This run uses the ASAP7 PDK with modified .lib files. The gates' delay, capacitance and power values were changed, so the results differ from those of the original ASAP7. The other PDK files (.lef, .gds, wire RC) are unchanged.

### config.mk
export PLATFORM = asap7
export DESIGN_NAME = mcpu_ram_loader
export DESIGN_NICKNAME = d
export VERILOG_FILES = /design/src/rtl/mcpu_ram_loader.sv
export SDC_FILE = /design/constraint.sdc
export NUM_CORES = 1
export LEC_CHECK = 0
export ABC_AREA = 1
export BUFFER_PORTS_ARGS = -buffer_cell BUFx4_ASAP7_75t_R
export CAP_MARGIN = 20
export CORE_ASPECT_RATIO = 0.6
export CORE_MARGIN = 1
export CORE_UTILIZATION = 45
export CORNER = TC
export CTS_BUF_LIST = BUFx16f_ASAP7_75t_R
export DETAILED_ROUTE_END_ITERATION = 7
export PLACE_DENSITY_LB_ADDON = 0.3
export SLEW_MARGIN = 25
export SYNTH_ARGS = -nofsm -noshare
export SYNTH_HDL_FRONTEND = slang
export SYNTH_SLANG_ARGS = --single-unit
export TC_NLDM_LIB_FILES = /design/modified/asap7sc7p5t_AO_RVT_TT_nldm_211120.lib /design/modified/asap7sc7p5t_INVBUF_RVT_TT_nldm_220122.lib /design/modified/asap7sc7p5t_OA_RVT_TT_nldm_211120.lib /design/modified/asap7sc7p5t_SIMPLE_RVT_TT_nldm_211120.lib /design/modified/asap7sc7p5t_SEQ_RVT_TT_nldm_220123.lib
### constraint.sdc
# times in ps, capacitances in fF
create_clock -name clock -period 166 [get_ports clock]
set_input_delay 24.9 -clock clock [delete_from_list [all_inputs] [get_ports clock]]
set_output_delay 24.9 -clock clock [all_outputs]
set_load 0.5 [all_outputs]
### src/rtl/mcpu_ram_loader.sv
// Boot sequencer for MCPU: clears RAM, streams in a program image, then releases the CPU and hands it the RAM port.
// Optional build macro MCPU_LOAD_CHECKSUM_EN adds an XOR checksum of every loaded word.
module mcpu_ram_loader #(
  parameter int ADDR_WIDTH = 8,
  parameter int DATA_WIDTH = 16,
  parameter int MEMORY     = 256
) (
  input  logic                  clock,
  input  logic                  reset,
  input  logic                  load_valid,
  input  logic [DATA_WIDTH-1:0] load_data,
  input  logic                  load_last,
  output logic                  load_ready,
  input  logic                  cpu_we,
  input  logic [ADDR_WIDTH-1:0] cpu_addr,
  input  logic [DATA_WIDTH-1:0] cpu_wdata,
  output logic                  ram_we,
  output logic [ADDR_WIDTH-1:0] ram_addr,
  output logic [DATA_WIDTH-1:0] ram_wdata,
  output logic                  cpu_reset,
  output logic                  done,
  output logic                  error,
  output logic [ADDR_WIDTH:0]   load_count
`ifdef MCPU_LOAD_CHECKSUM_EN
  ,
  output logic [DATA_WIDTH-1:0] checksum
`endif
);

  typedef enum logic [2:0] {
    S_CLEAR   = 3'd0,
    S_LOAD    = 3'd1,
    S_RELEASE = 3'd2,
    S_RUN     = 3'd3,
    S_ERROR   = 3'd4
  } state_t;

  localparam logic [ADDR_WIDTH-1:0] CLR_LAST = ADDR_WIDTH'(MEMORY - 1);
  localparam logic [ADDR_WIDTH:0]   CNT_LAST = (ADDR_WIDTH + 1)'(MEMORY - 1);

  state_t                state_q, state_d;
  logic [ADDR_WIDTH-1:0] clr_addr_q, clr_addr_d;
  logic [ADDR_WIDTH:0]   load_count_q, load_count_d;
  logic                  xfer;

  assign xfer       = (state_q == S_LOAD) && load_valid;
  assign load_count = load_count_q;

  always_ff @(posedge clock) begin
    if (reset) begin
      state_q      <= S_CLEAR;
      clr_addr_q   <= '0;
      load_count_q <= '0;
    end else begin
      state_q      <= state_d;
      clr_addr_q   <= clr_addr_d;
      load_count_q <= load_count_d;
    end
  end

  always_comb begin
    state_d      = state_q;
    clr_addr_d   = clr_addr_q;
    load_count_d = load_count_q;
    case (state_q)
      S_CLEAR: begin
        clr_addr_d = clr_addr_q + 1'b1;
        if (clr_addr_q == CLR_LAST) state_d = S_LOAD;
      end
      S_LOAD: begin
        if (xfer) begin
          load_count_d = load_count_q + 1'b1;
          // A full RAM with no terminator is an overflow; the last slot is still written.
          if (load_last)                      state_d = S_RELEASE;
          else if (load_count_q == CNT_LAST) state_d = S_ERROR;
        end
      end
      S_RELEASE: state_d = S_RUN;
      S_RUN:     state_d = S_RUN;
      S_ERROR:   state_d = S_ERROR;
      default:   state_d = S_CLEAR;
    endcase
  end

  // Reset overrides the state decode so the reset cycle itself never writes RAM.
  always_comb begin
    ram_we     = 1'b0;
    ram_addr   = clr_addr_q;
    ram_wdata  = '0;
    load_ready = 1'b0;
    cpu_reset  = 1'b1;
    done       = 1'b0;
    error      = 1'b0;
    if (!reset) begin
      case (state_q)
        S_CLEAR: ram_we = 1'b1;
        S_LOAD: begin
          load_ready = 1'b1;
          ram_we     = load_valid;
          ram_addr   = load_count_q[ADDR_WIDTH-1:0];
          ram_wdata  = load_data;
        end
        S_RUN: begin
          cpu_reset = 1'b0;
          done      = 1'b1;
          ram_we    = cpu_we;
          ram_addr  = cpu_addr;
          ram_wdata = cpu_wdata;
        end
        S_ERROR: error = 1'b1;
        default: ;
      endcase
    end
  end

`ifdef MCPU_LOAD_CHECKSUM_EN
  logic [DATA_WIDTH-1:0] checksum_q, checksum_d;

  always_comb begin
    checksum_d = checksum_q;
    if (xfer) checksum_d = checksum_q ^ load_data;
  end

  always_ff @(posedge clock) begin
    if (reset) checksum_q <= '0;
    else       checksum_q <= checksum_d;
  end

  assign checksum = checksum_q;
`endif

endmodule
### asap7_excerpts/config.mk
# From asap7/config.mk (excerpt)
# The design's config.mk overrides what is set with ?=.
export DONT_USE_CELLS          = *x1p*_ASAP7* *xp*_ASAP7*
export DONT_USE_CELLS          += SDF* ICG*
export IO_PLACER_H             ?= M4
export IO_PLACER_V             ?= M5
export MIN_ROUTING_LAYER       ?= M2
export MIN_CLK_ROUTING_LAYER   ?= M4
export MAX_ROUTING_LAYER       ?= M7
### asap7_excerpts/tech.lef
# From asap7/lef/asap7_tech_1x_201209.lef (excerpt)
LAYER M1
  TYPE ROUTING ;
  DIRECTION VERTICAL ;
  PITCH 0.036 ;
  WIDTH 0.018 ;
END M1
LAYER M2
  TYPE ROUTING ;
  DIRECTION HORIZONTAL ;
  WIDTH 0.018 ;
  PITCH 0.045 0.036 ;
END M2
LAYER M3
  TYPE ROUTING ;
  DIRECTION VERTICAL ;
  PITCH 0.036 ;
  WIDTH 0.018 ;
END M3
LAYER M4
  TYPE ROUTING ;
  DIRECTION HORIZONTAL ;
  PITCH 0.048 ;
  WIDTH 0.024 ;
END M4
LAYER M5
  TYPE ROUTING ;
  DIRECTION VERTICAL ;
  PITCH 0.048 ;
  WIDTH 0.024 ;
END M5
LAYER M6
  TYPE ROUTING ;
  DIRECTION HORIZONTAL ;
  PITCH 0.064 ;
  WIDTH 0.032 ;
END M6
LAYER M7
  TYPE ROUTING ;
  DIRECTION VERTICAL ;
  PITCH 0.064 ;
  WIDTH 0.032 ;
  TYPE ROUTING ;
  DIRECTION VERTICAL ;
END M7
# From asap7/lef/asap7sc7p5t_28_R_1x_220121a.lef (excerpt)
SITE asap7sc7p5t
  CLASS CORE ;
  SIZE 0.054 BY 0.270 ;
END asap7sc7p5t
### asap7_excerpts/setRC.tcl
# From asap7/setRC.tcl (excerpt)
# kohm/um and fF/um, for estimates until the routed wires are extracted.
set_layer_rc -layer M2 -resistance 4.62311E-02 -capacitance 1.84542E-01
set_layer_rc -layer M3 -resistance 3.63251E-02 -capacitance 1.53955E-01
set_layer_rc -layer M4 -resistance 2.03083E-02 -capacitance 1.89434E-01
set_layer_rc -layer M5 -resistance 1.93005E-02 -capacitance 1.71593E-01
set_layer_rc -layer M6 -resistance 1.18619E-02 -capacitance 1.76146E-01
set_layer_rc -layer M7 -resistance 1.25311E-02 -capacitance 1.47030E-01
set_wire_rc -signal -resistance 3.23151E-02 -capacitance 1.73323E-01
set_wire_rc -clock -resistance 5.13971E-02 -capacitance 1.44549E-01
### asap7_excerpts/modified/cells.lib
/* modified .lib: these are not the original PDK's values */
/* Excerpt of the modified library that the flow read. It holds, for a selection of cell families,
   the type with the most instances after synthesis of the first run. It also covers part of the
   worst setup path after layout of the first run. Some of that path's arcs have their delay table,
   with only the index points near the path's slews and loads. Further tables are examples, with
   their first few index points only. Units and nominal conditions, the same in each file, are given
   once. Everything else is left out. */
/* /design/modified/asap7sc7p5t_AO_RVT_TT_nldm_211120.lib (modified) */
library (asap7sc7p5t_AO_RVT_TT_nldm_211120) {
  delay_model : table_lookup;
  capacitive_load_unit (1,ff);
  leakage_power_unit : "1pW";
  time_unit : "1ps";
  voltage_unit : "1V";
  input_threshold_pct_fall : 50;
  input_threshold_pct_rise : 50;
  nom_voltage : 0.7;
  output_threshold_pct_fall : 50;
  output_threshold_pct_rise : 50;
  slew_lower_threshold_pct_fall : 10;
  slew_lower_threshold_pct_rise : 10;
  slew_upper_threshold_pct_fall : 90;
  slew_upper_threshold_pct_rise : 90;
  lu_table_template (delay_template_7x7_x1) {
    variable_1 : input_net_transition;
    variable_2 : total_output_net_capacitance;
  }
  cell (AO21x1_ASAP7_75t_R) {
    area : 0.08748;
    leakage_power () {
      value : 144.386;
    }
    pin (Y) {
      direction : output;
      function : "(A1 * A2) + (B)";
    }
    pin (A1) {
      direction : input;
      capacitance : 0.567145;
    }
    pin (A2) {
      direction : input;
      capacitance : 0.58142;
    }
    pin (B) {
      direction : input;
      capacitance : 0.582152;
    }
  }
  cell (AO21x2_ASAP7_75t_R) {
    area : 0.10206;
    pin (Y) {
      direction : output;
      function : "(A1 * A2) + (B)";
      timing () {
        related_pin : "A1";
        timing_sense : positive_unate;
        timing_type : combinational;
        cell_rise (delay_template_7x7_x1) {
          index_1 ("20, 40");
          index_2 ("1.44, 2.88");
          values ( \
            "21.0555, 24.2908", \
            "24.4565, 27.7768" \
          );
        }
      }
    }
    pin (A1) {
      direction : input;
      capacitance : 0.567466;
    }
    pin (A2) {
      direction : input;
      capacitance : 0.583236;
    }
    pin (B) {
      direction : input;
      capacitance : 0.583895;
    }
  }
}
/* /design/modified/asap7sc7p5t_INVBUF_RVT_TT_nldm_220122.lib (modified) */
library (asap7sc7p5t_INVBUF_RVT_TT_nldm_211120) {
  lu_table_template (delay_template_7x7_x1) {
    variable_1 : input_net_transition;
    variable_2 : total_output_net_capacitance;
  }
  power_lut_template (power_template_7x7_x1) {
    variable_1 : input_transition_time;
    variable_2 : total_output_net_capacitance;
  }
  cell (BUFx6f_ASAP7_75t_R) {
    area : 0.1458;
    leakage_power () {
      value : 630.279;
    }
    pin (Y) {
      direction : output;
      function : "A";
      timing () {
        related_pin : "A";
        timing_sense : positive_unate;
        timing_type : combinational;
        cell_rise (delay_template_7x7_x1) {
          index_1 ("10, 20, 40");
          index_2 ("2.88, 5.76");
          values ( \
            "15.4347, 17.7062", \
            "18.542, 20.8043", \
            "23.2277, 25.5593" \
          );
        }
      }
    }
    pin (A) {
      direction : input;
      capacitance : 1.4675;
    }
  }
  cell (INVx1_ASAP7_75t_R) {
    area : 0.04374;
    leakage_power () {
      value : 60.879;
    }
    pin (Y) {
      direction : output;
      function : "!A";
      internal_power () {
        related_pin : "A";
        rise_power (power_template_7x7_x1) {
          index_1 ("5, 10, 20");
          index_2 ("0.72, 1.44, 2.88");
          values ( \
            "0.100908, 0.103548, 0.105332", \
            "0.0964767, 0.0989675, 0.0997303", \
            "0.0949229, 0.0964975, 0.0996274" \
          );
        }
      }
    }
    pin (A) {
      direction : input;
      capacitance : 0.867899;
    }
  }
  cell (INVx3_ASAP7_75t_R) {
    area : 0.0729;
    pin (Y) {
      direction : output;
      function : "!A";
      timing () {
        related_pin : "A";
        timing_sense : negative_unate;
        timing_type : combinational;
        cell_rise (delay_template_7x7_x1) {
          index_1 ("20, 40");
          index_2 ("11.52, 23.04, 46.08");
          values ( \
            "13.8237, 22.3632, 39.4069", \
            "18.0887, 26.6735, 43.5645" \
          );
        }
      }
    }
    pin (A) {
      direction : input;
      capacitance : 2.4736;
    }
  }
}
/* /design/modified/asap7sc7p5t_OA_RVT_TT_nldm_211120.lib (modified) */
library (asap7sc7p5t_OA_RVT_TT_nldm_211120) {
  lu_table_template (delay_template_7x7_x1) {
    variable_1 : input_net_transition;
    variable_2 : total_output_net_capacitance;
  }
  cell (OAI21x1_ASAP7_75t_R) {
    area : 0.11664;
    leakage_power () {
      value : 250.752;
    }
    pin (Y) {
      direction : output;
      function : "(!A1 * !A2) + (!B)";
      timing () {
        related_pin : "A1";
        timing_sense : negative_unate;
        timing_type : combinational;
        cell_rise (delay_template_7x7_x1) {
          index_1 ("5, 10");
          index_2 ("0.72, 1.44, 2.88");
          values ( \
            "6.71554, 8.56791, 12.2442", \
            "7.70159, 9.57255, 13.272" \
          );
        }
      }
    }
    pin (A1) {
      direction : input;
      capacitance : 1.12352;
    }
    pin (A2) {
      direction : input;
      capacitance : 0.962022;
    }
    pin (B) {
      direction : input;
      capacitance : 1.2632;
    }
  }
}
/* /design/modified/asap7sc7p5t_SIMPLE_RVT_TT_nldm_211120.lib (modified) */
library (asap7sc7p5t_SIMPLE_RVT_TT_nldm_211120) {
  lu_table_template (delay_template_7x7_x1) {
    variable_1 : input_net_transition;
    variable_2 : total_output_net_capacitance;
  }
  power_lut_template (power_template_7x7_x1) {
    variable_1 : input_transition_time;
    variable_2 : total_output_net_capacitance;
  }
  cell (AND3x1_ASAP7_75t_R) {
    area : 0.08748;
    leakage_power () {
      value : 184.391;
    }
    pin (Y) {
      direction : output;
      function : "(A * B * C)";
      timing () {
        related_pin : "A";
        timing_sense : positive_unate;
        timing_type : combinational;
        cell_rise (delay_template_7x7_x1) {
          index_1 ("5, 10");
          index_2 ("0.72, 1.44");
          values ( \
            "15.5513, 18.2368", \
            "16.4713, 19.1904" \
          );
        }
      }
    }
    pin (A) {
      direction : input;
      capacitance : 0.684116;
    }
    pin (B) {
      direction : input;
      capacitance : 0.641497;
    }
    pin (C) {
      direction : input;
      capacitance : 0.640656;
    }
  }
  cell (NAND2x1_ASAP7_75t_R) {
    area : 0.08748;
    leakage_power () {
      value : 132.291;
    }
    pin (Y) {
      direction : output;
      function : "(!A) + (!B)";
      internal_power () {
        related_pin : "B";
        rise_power (power_template_7x7_x1) {
          index_1 ("5, 10");
          index_2 ("0.72, 1.44, 2.88");
          values ( \
            "0.215223, 0.223785, 0.230719", \
            "0.206756, 0.213464, 0.221223" \
          );
        }
      }
    }
    pin (A) {
      direction : input;
      capacitance : 1.0991;
    }
    pin (B) {
      direction : input;
      capacitance : 1.09927;
    }
  }
  cell (NAND2x2_ASAP7_75t_R) {
    area : 0.1458;
    pin (Y) {
      direction : output;
      function : "(!A) + (!B)";
      timing () {
        related_pin : "B";
        timing_sense : negative_unate;
        timing_type : combinational;
        cell_fall (delay_template_7x7_x1) {
          index_1 ("10, 20, 40");
          index_2 ("1.44, 2.88");
          values ( \
            "4.38848, 5.54868", \
            "5.49435, 7.03554", \
            "6.91215, 9.04514" \
          );
        }
      }
    }
    pin (A) {
      direction : input;
      capacitance : 2.13348;
    }
    pin (B) {
      direction : input;
      capacitance : 2.26387;
    }
  }
  cell (NOR2x1_ASAP7_75t_R) {
    area : 0.08748;
    leakage_power () {
      value : 81.2422;
    }
    pin (Y) {
      direction : output;
      function : "(!A * !B)";
      timing () {
        related_pin : "A";
        timing_sense : negative_unate;
        timing_type : combinational;
        cell_rise (delay_template_7x7_x1) {
          index_1 ("5, 10");
          index_2 ("0.72, 1.44");
          values ( \
            "7.59685, 9.89336", \
            "8.8276, 11.1422" \
          );
        }
      }
    }
    pin (A) {
      direction : input;
      capacitance : 1.33181;
    }
    pin (B) {
      direction : input;
      capacitance : 1.35285;
    }
  }
  cell (OR3x1_ASAP7_75t_R) {
    area : 0.08748;
    leakage_power () {
      value : 113.604;
    }
    pin (Y) {
      direction : output;
      function : "(A) + (B) + (C)";
    }
    pin (A) {
      direction : input;
      capacitance : 0.556018;
    }
    pin (B) {
      direction : input;
      capacitance : 0.519878;
    }
    pin (C) {
      direction : input;
      capacitance : 0.520147;
    }
  }
  cell (OR3x2_ASAP7_75t_R) {
    area : 0.10206;
    pin (Y) {
      direction : output;
      function : "(A) + (B) + (C)";
      timing () {
        related_pin : "A";
        timing_sense : positive_unate;
        timing_type : combinational;
        cell_fall (delay_template_7x7_x1) {
          index_1 ("5, 10, 20");
          index_2 ("5.76, 11.52");
          values ( \
            "42.1723, 52.8551", \
            "43.1966, 53.9007", \
            "45.7145, 56.44" \
          );
        }
      }
    }
    pin (A) {
      direction : input;
      capacitance : 0.555972;
    }
    pin (B) {
      direction : input;
      capacitance : 0.518045;
    }
    pin (C) {
      direction : input;
      capacitance : 0.545642;
    }
  }
}
/* /design/modified/asap7sc7p5t_SEQ_RVT_TT_nldm_220123.lib (modified) */
library (asap7sc7p5t_SEQ_RVT_TT_nldm_220123) {
  lu_table_template (delay_template_7x7) {
    variable_1 : input_net_transition;
    variable_2 : total_output_net_capacitance;
  }
  power_lut_template (passive_power_template_7x1) {
    variable_1 : input_transition_time;
  }
  cell (DFFHQNx1_ASAP7_75t_R) {
    area : 0.2916;
    leakage_power () {
      value : 351.498;
    }
    pin (QN) {
      direction : output;
      function : "IQN";
      timing () {
        related_pin : "CLK";
        timing_sense : non_unate;
        timing_type : rising_edge;
        cell_fall (delay_template_7x7) {
          index_1 ("10, 20, 40");
          index_2 ("1.44, 2.88");
          values ( \
            "34.0382, 39.444", \
            "36.1656, 41.5703", \
            "39.8248, 45.2284" \
          );
        }
      }
    }
    pin (CLK) {
      direction : input;
      capacitance : 0.640894;
      internal_power () {
        when : "(!D * !QN)";
        fall_power (passive_power_template_7x1) {
          index_1 ("5, 10, 20");
          values ( \
            "0.573837, 0.570405, 0.564506" \
          );
        }
      }
    }
    pin (D) {
      direction : input;
      capacitance : 0.75441;
    }
    ff (IQN,IQNN) {
      clocked_on : "CLK";
      next_state : "!D";
    }
  }
}
Results with the modified .lib:
After elaboration in Yosys (flattened, before gate mapping). Cells that the tools add are included. W data, S select, Z words.

Bits in registers: 20. Bits in latches: 0. Bits in writable memories: 0. ROM bits: 0. Bits of input ports: 45. Output and inout port bits: 38. Logic and storage cells: 38. Memories kept: 0.

Add/subtract/negate cells: 2. $mul: 0. Divide/modulo/power cells: 0. Order comparisons: 0. Equal/unequal tests: 9. Shift operators: 0. Muxes and demuxes: 19. Bitwise logic cells: 0. Reduce and logical (&&, ||, !) cells: 5.

Operators with widths (count): $pmux W16 S2 (1); $mux W16 (1); $pmux W8 S2 (1); $mux W3 (4); $pmux W3 S4 (1); $add A9 B1 Y9 const B (1); $eq A9 B8 Y1 const B (1); $mux W1 (9); $add A8 B1 Y8 const B (1); $eq A8 B8 Y1 const B (1); $mux W8 (1); $eq A3 B2 Y1 const B (2); $ne A2 B2 Y1 const B (2); $eq A3 B1 Y1 const B (1); $eq A3 B3 Y1 const B (1); $logic_not A3 Y1 (1); $ne A3 B2 Y1 const B (1); $pmux W1 S3 (1); $reduce_and A3 Y1 (1); $reduce_and A2 Y1 (1); $reduce_or A2 Y1 (1); $logic_and A1 B1 Y1 (1).

Longest topological paths before layout. Gate-level depths: netlist of the first run.

Depth after elaboration: 5. Mapped depth: 10. Mapped depth without buffers: 10.

Worst setup path after synthesis of the first run. Ideal clock, no wire load.

Kind: register to output. Start point: register state_q[2]. End point: output ram_wdata[10]. Data arrival time: 149.0 ps. Required time: 141.1 ps. Setup slack: -7.9 ps. Stages on the path, launching flop included: 8. Path buffers: 2. Cells stage by stage: DFFHQNx1 BUFx6f NAND3x2 NOR2x2 BUFx6f NAND2x1 INVx1 AO21x2.

Word-level cells in the longest chain between the ends: 3. Elaborated cells between the ends (all ways): 4. Classes of those cells: 2 x eq/ne; 2 x mux.

RTL lines: from (decl) (RTL line 41) `state_t state_q, state_d;`; from (signal assigned) (RTL line 55) `state_q <= state_d;`; $eq A3 B2 Y1 or $eq A3 B1 Y1 (tied branches) (RTL line 95) `case (state_q)`; $pmux W16 S2 (*) (RTL line 95); $mux W16 (*) (RTL line 94) `if (!reset) begin`; to (decl) (RTL line 19) `output logic [DATA_WIDTH-1:0] ram_wdata,`.

Every way passes the cells marked *; elsewhere a longest branch is shown, timed or not.

Worst setup path after layout of the first run.
Start point: register state_q[0]. End point: output ram_addr[2].

Word-level cells in the longest chain between the ends: 3. Elaborated cells between the ends (all ways): 4. Classes of those cells: 2 x eq/ne; 2 x mux.

RTL lines: $eq A3 B2 Y1 or $eq A3 B1 Y1 (tied branches) (RTL line 95); $pmux W8 S2 (*) (RTL line 95); $mux W8 (*) (RTL line 94); to (decl) (RTL line 18) `output logic [ADDR_WIDTH-1:0] ram_addr,`.

Marked as above.

The excerpt's cells in the synthesized netlist of the first run.
Cells by type: NAND2x1 (count 70, area of all instances 6.124 µm²); INVx1 (count 67, area of all instances 2.931 µm²); DFFHQNx1 (count 20, area of all instances 5.832 µm²); OAI21x1 (count 16, area of all instances 1.866 µm²); AO21x1 (count 15, area of all instances 1.312 µm²); AO21x2 (count 14, area of all instances 1.429 µm²); NOR2x1 (count 14, area of all instances 1.225 µm²); BUFx6f (count 5, area of all instances 0.729 µm²); OR3x1 (count 5, area of all instances 0.437 µm²); AND3x1 (count 4, area of all instances 0.350 µm²); NAND2x2 (count 1, area of all instances 0.146 µm²); OR3x2 (count 1, area of all instances 0.102 µm²); INVx3 (count 1, area of all instances 0.073 µm²); other types (9) (count 25, area of all instances 3.747 µm²); total (count 258, area of all instances 26.302 µm²).

Worst setup path after layout of the first run, arc by arc. With extracted wires. A load is pins plus wire; the timer also models wire resistance, so a delay can differ from the table's value at that load.

Kind: register to output. Clock arrival at the launching flip-flop: 34.8 ps.

Arcs: DFFHQNx1 (timing arc CLK -> QN, edges rise -> fall, wire delay to the input 0.0 ps, input slew 11.7 ps, fanout 2, output load 2.54 fF, cell delay 38.5 ps); INVx2 (timing arc A -> Y, edges fall -> rise, wire delay to the input 0.1 ps, input slew 21.5 ps, fanout 4, output load 6.77 fF, cell delay 12.8 ps); NAND2x2 (timing arc B -> Y, edges rise -> fall, wire delay to the input 0.6 ps, input slew 19.5 ps, fanout 2, output load 2.21 fF, cell delay 6.2 ps); OR3x2 (timing arc A -> Y, edges fall -> fall, wire delay to the input 0.1 ps, input slew 7.1 ps, fanout 3, output load 7.81 fF, cell delay 46.1 ps); INVx3 (timing arc A -> Y, edges fall -> rise, wire delay to the input 1.0 ps, input slew 36.8 ps, fanout 12, output load 12.75 fF, cell delay 17.6 ps); AO21x2 (timing arc A1 -> Y, edges rise -> rise, wire delay to the input 1.5 ps, input slew 26.2 ps, fanout 1, output load 1.75 fF, cell delay 22.7 ps); BUFx6f (timing arc A -> Y, edges rise -> rise, wire delay to the input 0.2 ps, input slew 12.1 ps, fanout 1, output load 0.93 fF, cell delay 14.5 ps).

Data arrival time: 196.9 ps. Required time: 141.1 ps. Setup slack: -55.8 ps.

Results with the modified .lib:
==> metrics.yaml, run 1 <==
setup_slack_ps: -55.8
first_iter_violations: 46
drcViolationCount: 0
finalSetupViolCount: 41
path_delay_family: "simple AND/OR/NAND/NOR gates"
synthToLayoutAreaGrowth_pct: 53.5
first_global_vias: 2296
gp_congestion: 0.517
r2r_slack_ps: -28
synth-compound-area-share_pct: 19.3
p_sw_mw: 0.0976
hold_class: "in -> reg"
status: "finished with violations"
ys_warn_count: 1
initial_core_util_pct: 47.2
syn_nets: 303
synth_largest_area_cell: "NAND2x1"
synthSimpleGateAreaFrac_pct: 42.7
layout_min_cycle_time_ps: 222
htreeDepth: 1
multiInputGateArea_sq_um: 16.9
worstMarginPinSlew_ps: 41.8
fin_area_sq_um: 40.4
ant_nets: 0
pin_count: 83
cts_tree: "done"
viasPerCell: 5.81
cts_buffers: 3
rsz0062_at_grt: "true"
track_usage_pct: 8.75
p_leak_nw: 73.4
worst_hold_slack_ps: 17.8
reg2reg_depth: 10
sequentialPowerShare_pct: 40.2
slowest_delay_ps: 46
skew_ps: 2.96
fillerInstances: 266
slew_headroom_pct: 86.9
critPathKind: "reg -> out"
violations: "negative setup slack"
wl_per_cell_um: 1.65
root_buffer: "BUFx16f"
endpoint_kind: "output port"
syn_area_sq_um: 26.3
crit_buf_inv: 3
dpl.hpwl_um: 521
synthDominantCellAreaShare_pct: 23.3
pre_cts_ws_ps: -22.8
port-buffer-count: 82
core_area_sq_um: 55.7
arrival_ps: 197
placed_area_sq_um: 36.8
syn_inst: 258
synthAdderAreaFrac_pct: 0
sw_frac_of_total_pct: 26.5
path_depth: 6
p_per_area_mw_per_mm2: 9130
ir_worst_vdd_uv: 5150
finalCritPeriodShare_pct: 134
antenna_cells: 0
ff_latch_area_sq_um: 5.85
firstDrtPassIters: 4
grt_pass1_wl_um: 1040
synth_ff_type: "DFFHQNx1"
synth_comb_area_leader: "simple AND/OR/NAND/NOR gates"
critPathSlowestCell: "OR3x2"
die_h_um: 7.92
ys_async_sr_fraction_pct: 0
rows: 21
vias: 2352
grt_max_degree: 14
clock_tree.buffer_depth: 2
synth-xor-area-share_pct: 0
cp_cell_sequence: "INVx2, NAND2x2, OR3x2, INVx3, AO21x2, BUFx6f"
comb_power_share_pct: 13.3
ys_top_cells_by_count: "NAND2x1 (70), INVx1 (67), DFFHQNx1 (20)"
layout.nets: 409
synth-seq-cells: 20
finalMaxSlewViolations: 0
drive_above_1_share_pct: 41.6
cts.sink_count: 20
synth_cell_types: 22
grt_overflow_total: 0
maxCapViolations: 0
avgSynthCellArea_sq_um: 0.102
p_int_mw: 0.271
synthTopCellsByArea: "NAND2x1 (23%), DFFHQNx1 (22%), INVx1 (11%)"
synth_seq_area_share_pct: 22.2
timing_hold_violations_final: 0
die_w_um: 11.9
synth.most_common_cell: "NAND2x1"
crit_path_start_kind: "register"
setup-tns-final_ps: -1538
fmax_mhz: 4510
worstHoldPathCells: 3
drt_wl_total_um: 668
cp_max_fo: 12
cp.required_ps: 141
die_area_sq_um: 94.0
p_clk_share_pct: 46.5
cts.clk_slew.worst_paths_ps: 13
clk_latency_ps: 38
-- stage by stage --
step	utilization, %	instances	total power, mW
finish	72.5	405	0.369
global route	72.5	405	0.377
CTS	71.3	403	0.370
detailed placement	66.1	394	0.200
global placement	66.1	394	0.199
floorplan	-	258	0.169
-- state kept, by name (all words and copies together) (netlist names) --
signal	cells
clr_addr_q	8
load_count	9
state_q	3
-- worst paths after layout --
check                start             to
min reg2reg  clr_addr_q[3]  clr_addr_q[3]
max reg2reg     state_q[1]  clr_addr_q[3]
max             state_q[0]    ram_addr[2]
min             load_valid  load_count[1]
-- power by group through the flow --
| stage | clock [mW] | combinational, mW | sequential [mW] |
|---|---|---|---|
| after global routing | 0.178 | 0.0512 | 0.148 |
| after global placement | 0 | 0.0476 | 0.152 |
| after floorplan | 0 | 0.0175 | 0.152 |
| after detailed placement | 0 | 0.0480 | 0.152 |
| final | 0.172 | 0.0491 | 0.148 |
| after CTS | 0.172 | 0.0490 | 0.148 |
-- kinds of logic (layout without fill, tap and decap cells) --
| family | count (synthesis) | in the layout |
|---|---|---|
| compound gates | 49 | 49 |
| buf+inv | 76 | 181 |
| flops | 20 | 20 |
| simple gates | 113 | 113 |
-- area by class of cell --
type | instances | area share (%)
Clock buffer | 3 | 2.38
Clock inverter | 1 | 0.181
Inverter | 68 | 7.65
Timing Repair Buffer | 108 | 30.2
Multi-Input combinational cell | 162 | 41.9
Timing Repair inverter | 1 | 0.181
Sequential cell | 20 | 14.5
Tap cell | 42 | 3.03
-- routing by layer --
layer  routed length [um]  track usage, %  vias up
M1                      -               -      981
M2                    227            18.5     1136
M3                    300            17.4      150
M4                     67            3.65       85
M5                     74            3.28        0
M6                      0               0        0
M7                      0               0        -
-- layout by cell type (no fill, tap or decap), drive strengths merged --
cell type    n
AND3         4
AO21        29
AOI21        2
BUF        111
DFFHQN      20
INV         70
NAND2       71
NAND3       15
NOR2        15
OA21         1
OAI21       16
OAI22        1
OR2          2
OR3          6
-- worst register-to-register path, stage by stage (launching register included) --
cell      delay (ps)
DFFHQNx1          45
BUFx3             27
NAND2x2            8
INVx2              5
NAND2x1            7
BUFx3             20
BUFx6f            20
OR3x1             36
NAND2x1            9
NAND2x1            5
INVx1              4
-- timing repair --
action                                  4_1_cts  5_1_grt
endpoints found under the setup margin       33       44
hold buffers                                  0        0
gates cloned                                  3        0
setup buffers                                 2        2
resized for setup                            60       12
pin swaps                                    33       13
Power figures use the tool's default switching activity.
==> run 2: changes to the inputs <==
Settings changed: RECOVER_POWER set to 100, SETUP_SLACK_MARGIN set to 10.0.
Results with the modified .lib:
==> run 2 against run 1 <==
Effect of this change: clock skew is 0.78 ps lower; utilization increased by 1.8 points; the flow still finishes with violations (negative setup slack); final area grew 2.5%; critical endpoint is now ram_wdata[8].
==> metrics.yaml, run 2 (synthesis gave the netlist of run 1 again) <==
drive_above_1_share_pct: 44.5  # +2.9 points
layout_min_cycle_time_ps: 226  # +4.30 ps
maxCapViolations: 0  # unchanged
cp_max_fo: 13  # +1
htreeDepth: 1  # unchanged
synthToLayoutAreaGrowth_pct: 57.3
status: "finished with violations"
ff_latch_area_sq_um: 5.86  # +0.25%
p_int_mw: 0.271  # about the same
initial_core_util_pct: 47.2  # unchanged
ant_nets: 0  # unchanged
antenna_cells: 0  # unchanged
placed_area_sq_um: 37.4  # +1.5%
grt_overflow_total: 0  # unchanged
hold-path-endpoint: "state_q[2]"
dpl.hpwl_um: 540  # +3.6%
fillerInstances: 291  # +9.4%
gp_congestion: 0.543  # +5.1%
viasPerCell: 5.90  # +1.6%
rows: 21  # unchanged
p_clk_share_pct: 46.6  # about the same
wl_per_cell_um: 1.72  # +4.2%
track_usage_pct: 8.84  # +0.083 points
port-buffer-count: 82  # unchanged
root_buffer: "BUFx16f"
arrival_ps: 201  # +4 ps
first_iter_violations: 46  # unchanged
clk_latency_ps: 36  # about the same
layout_common_cells: "INVx1 (61), NAND2x1 (57), BUFx4 (56)"
vias: 2438  # +3.7%
grt_max_degree: 26  # +12
reg2reg_depth: 9  # -1
skew_ps: 2.18  # -0.775 ps
r2r-start: "state_q[2]"
comb_power_share_pct: 13.5  # +0.2 points
slew_headroom_pct: 85.5  # -1.4 points
worst_hold_slack_ps: 20.4  # +2.58 ps
finalSetupViolCount: 41  # unchanged
ir_worst_vdd_uv: 7730  # +50%
layout.nets: 417  # +2.0%
drt_wl_total_um: 710  # +6.3%
pin_count: 83  # unchanged
drcViolationCount: 0  # unchanged
core_area_sq_um: 55.7  # unchanged
worstHoldStart: "load_last"
crit_path_start_kind: "register"
sequentialPowerShare_pct: 40.0  # -0.2 points
critPathKind: "reg -> out"
sw_frac_of_total_pct: 26.8  # +0.34 points
grt_pass1_wl_um: 1050  # +1.2%
p_sw_mw: 0.0994  # +1.8%
multiInputGateArea_sq_um: 17.1  # +1.4%
clock_tree.buffer_depth: 2  # unchanged
cts_tree: "done"
r2r_slack_ps: -25  # +3 ps
cts_buffers: 3  # unchanged
first_global_vias: 2383  # +3.8%
firstDrtPassIters: 3  # -1
endpoint_kind: "output port"
finalCritPeriodShare_pct: 136  # +2.6 points
rsz0062_at_grt: "true"
r2r_end: "clr_addr_q[3]"
worstMarginPinSlew_ps: 46.4  # +4.63 ps
largest_reg_flops: 9  # unchanged
final_common_cell: "INVx1"
p_leak_nw: 76.7  # +4.5%
die_area_sq_um: 94.0  # unchanged
die_h_um: 7.92  # unchanged
timing_hold_violations_final: 0  # unchanged
cts.sink_count: 20  # unchanged
worstHoldPathCells: 4  # +1
cp.required_ps: 141  # about the same
fmax_mhz: 4420  # -1.9%
finalMaxSlewViolations: 0  # unchanged
fin_area_sq_um: 41.4  # +2.5%
cts.clk_slew.worst_paths_ps: 12  # about the same
setup_slack_ps: -60.1  # -4.30 ps
violations: "negative setup slack"
p_per_area_mw_per_mm2: 8960  # -1.9%
startpoint: "state_q[0]"
die_w_um: 11.9  # unchanged
setup-tns-final_ps: -1618  # -79.6 ps
hold_class: "in -> reg"
power_mw: 0.371  # +0.50%
## run 2: power groups by stage
stage                     clock, mW  combinational, mW  sequential [mW]
after floorplan                   0             0.0175            0.152
after global placement            0             0.0484            0.152
after detailed placement          0             0.0488            0.152
after CTS                     0.174             0.0500            0.148
after global routing          0.176             0.0520            0.148
final                         0.173             0.0499            0.148
## run 2: worst max-delay path, stage by stage, from the launching register on
cell and delay [ps]:
DFFHQNx1 38, INVx2 13, NAND2x2 6, OR3x2 49, INVx4 13, AO21x2 20, BUFx4 21
## run 2: timing repair
action / CTS / global route
hold endpoints to repair: 0 / 0
endpoints found under the setup margin: 44 / 46
hold buffers: 0 / 0
gates resized for setup: 53 / 22
pin swaps: 13 / 3
gates cloned: 1 / 3
setup buffers: 5 / 5
## run 2: worst max path at each step
stage                     to  cells past startpoint
3_3_place_gp   ram_wdata[13]                      5
3_5_place_dp   ram_wdata[13]                      5
2_1_floorplan  ram_wdata[10]                      7
5_1_grt         ram_wdata[8]                      6
4_1_cts        ram_wdata[13]                      6
6_report        ram_wdata[8]                      6
## run 2: per-layer routing
| metal | vias to the layer above | wire, um | GRT usage (%) |
|---|---|---|---|
| M7 | - | 0 | 0 |
| M6 | 0 | 0 | 0 |
| M5 | 0 | 70 | 3.14 |
| M4 | 70 | 83 | 3.43 |
| M3 | 158 | 305 | 17.1 |
| M2 | 1213 | 251 | 19.6 |
| M1 | 997 | - | - |
## run 2: stage by stage
step / std cells / util, % / setup WS, ps
6_report: 413 / 74.3 / -60.1
5_1_grt: 413 / 74.3 / -63.0
4_1_cts: 407 / 72.5 / -59.3
3_5_place_dp: 397 / 67.1 / -26.1
3_3_place_gp: 397 / 67.1 / -24.2
2_1_floorplan: 258 / - / -7.52
## run 2: layout make-up
class / instances / area share (%)
multi-input combinational: 162 / 41.4
clock buffer: 3 / 2.33
clock inverter: 1 / 0.176
tap: 42 / 2.96
inverter: 68 / 7.54
timing repair buffer: 115 / 31.1
sequential: 20 / 14.2
timing repair inverter: 2 / 0.317
==> run 3: changes to the inputs <==
Settings changed: CORE_ASPECT_RATIO 0.6 to 0.5, SETUP_SLACK_MARGIN 10.0 to 40.0.
Results with the modified .lib:
==> run 3 against run 2 <==
Effect of this change: utilization is 1.6 points higher; critical path depth is 1 higher; first-iteration DRC count is 37% lower; power is 1.5% lower; the flow still finishes with violations (negative setup slack); critical endpoint is now ram_addr[6]; final area is 1.0% higher; global-route usage is 0.32 points higher; clock skew is 0.25 ps lower; die area is 0.92% higher; via count is 2.1% higher; fmax is 0.50% lower; largest power group unchanged; largest cell class unchanged; worst setup slack worse by 1.1 ps.
==> metrics.yaml, run 3 (synthesis gave the netlist of run 1 again) <==
status: "finished with violations"
violations: "negative setup slack"
maxCapViolations: 0  # unchanged
layout_min_cycle_time_ps: 227  # +1.13 ps
p_clk_share_pct: 45.7  # -0.9 points
initial_core_util_pct: 47.7  # +0.51 points
drt_wl_total_um: 722  # +1.7%
synthToLayoutAreaGrowth_pct: 58.9
path_delay_family: "simple AND/OR/NAND/NOR gates"
antenna_cells: 0  # unchanged
cts_hold_buf: 0  # unchanged
cp_cell_sequence: "INVx2, NAND2x2, OR3x2, INVx2, NAND2x2, NAND3x1, BUFx4"
wl_m4_um: 78  # -6.0%
p_per_area_mw_per_mm2: 8740  # -2.5%
sequentialPowerShare_pct: 40.7  # +0.7 points
crit_buf_inv: 3  # unchanged
skew_ps: 1.94  # -0.249 ps
dpl.hpwl_um: 540  # about the same
htreeDepth: 1  # unchanged
ff_latch_area_sq_um: 5.89  # +0.50%
root_buffer: "BUFx16f"
finalSetupViolCount: 39  # -4.9%
grt_overflow_total: 0  # unchanged
finalCritPeriodShare_pct: 137  # +0.68 points
multiInputGateArea_sq_um: 17.2  # +0.34%
sw_frac_of_total_pct: 26.1  # -0.74 points
firstDrtPassIters: 3  # unchanged
drcViolationCount: 0  # unchanged
vias: 2488  # +2.1%
wl_per_cell_um: 1.73  # +0.71%
fin_area_sq_um: 41.8  # +1.0%
die_h_um: 7.41  # -6.5%
fmax_mhz: 4400  # -0.50%
layout.nets: 425  # +1.9%
track_usage_pct: 9.15  # +0.32 points
cts.clk_slew.worst_paths_ps: 11  # about the same
hold_class: "in -> reg"
first_iter_violations: 29  # -37%
slew_headroom_pct: 85.3  # -0.20 points
arrival_ps: 202  # about the same
slowest_delay_ps: 48  # about the same
comb_power_share_pct: 13.5  # about the same
final_cells: 417  # +0.97%
first_global_vias: 2376  # -0.29%
finalMaxSlewViolations: 0  # unchanged
die_area_sq_um: 94.9  # +0.92%
endpoint_kind: "output port"
p_int_mw: 0.270  # -0.51%
r2r_slack_ps: -18  # +6 ps
rsz0062_at_grt: "true"
gp_congestion: 0.511  # -5.8%
timing_hold_violations_final: 0  # unchanged
ir_worst_vdd_uv: 5620  # -27%
cp.required_ps: 141  # about the same
port-buffer-count: 82  # unchanged
p_sw_mw: 0.0952  # -4.2%
pin_count: 83  # unchanged
crit_path_start_kind: "register"
wl_m2_um: 301  # +20%
ant_nets: 0  # unchanged
rows: 19  # -9.5%
route.m3.wl_um: 322  # +5.6%
cts_tree: "done"
placed_area_sq_um: 37.2  # -0.51%
clock_tree.buffer_depth: 2  # unchanged
finish.utilization_pct: 75.8  # +1.6 points
grt_max_degree: 26  # unchanged
critPathSlowestCell: "OR3x2"
cp_max_fo: 6  # -7
drive_above_1_share_pct: 46.4  # +2.0 points
worstMarginPinSlew_ps: 47.1  # +0.624 ps
viasPerCell: 5.97  # +1.1%
worst_hold_slack_ps: 20.7  # +0.357 ps
die_w_um: 12.8  # +7.9%
critPathKind: "reg -> out"
cts.sink_count: 20  # unchanged
grt_pass1_wl_um: 1090  # +3.9%
layout_common_cells: "INVx1 (61), NAND2x1 (57), BUFx4 (54)"
clk_latency_ps: 36  # about the same
setup_slack_ps: -61.3  # -1.13 ps
dp.cells: 392  # -1.3%
final_common_cell: "INVx1"
p_leak_nw: 78.6  # +2.5%
core_area_sq_um: 55.1  # -1.1%
largest_reg_flops: 9  # unchanged
fillerInstances: 254  # -13%
cts_buffers: 3  # unchanged
## run 3: cell types whose count changed in the layout (fill, tap and decap cells not counted), sizes merged
cell	previous run	this run
BUF	118	126
## run 3: metal layers
layer  global-route usage (%)  part of all wire [%]  up-vias
M4                       2.60                    11       29
M7                          0                     0        -
M6                          0                     0        0
M2                       21.2                    42     1289
M5                       2.44                   2.8        0
M3                       18.2                    45      157
M1                          -                     -     1013
## run 3: tightest hold or removal path, delay by kind of cell
family	cells	cell delay [ps]
buf+inv	1	20
simple gates	2	19
## run 3: area by class of cell
type | instances | share of cell area (%)
clock buffers | 3 | 2.30
clock inverters | 1 | 0.105
inverters | 68 | 7.50
multi-input cells | 162 | 41.2
flip-flops and latches | 20 | 14.1
well taps | 38 | 2.65
repair buffers | 123 | 31.9
repair inverters | 2 | 0.314
## run 3: final timing paths
kind / start / to / cells after the start
max: state_q[0] / ram_addr[6] / 7
min: load_valid / load_count[1] / 3
max reg2reg: state_q[1] / clr_addr_q[7] / 13
min reg2reg: clr_addr_q[3] / clr_addr_q[3] / 3
## run 3: metrics by stage
step                      setup slack, ps  TNS (ps)  total power, mW
after CTS                           -57.6     -1454            0.365
after detailed placement            -26.3      -606            0.200
after global placement              -24.3      -551            0.199
after global routing                -66.3     -1820            0.371
final                               -61.3     -1580            0.365
after floorplan                     -7.52      -111            0.169
## run 3: what timing repair did
action	CTS	global route
pin swaps	2	9
gates resized for setup	54	27
gates cloned	0	2
endpoints found under the setup margin	58	56
setup buffers	14	5
## run 3: power by group through the flow
stage	clock network, mW	registers (mW)	logic [mW]
2_1_floorplan	0	0.152	0.0175
3_3_place_gp	0	0.152	0.0476
3_5_place_dp	0	0.152	0.0481
4_1_cts	0.167	0.149	0.0490
5_1_grt	0.171	0.149	0.0513
6_report	0.167	0.149	0.0494
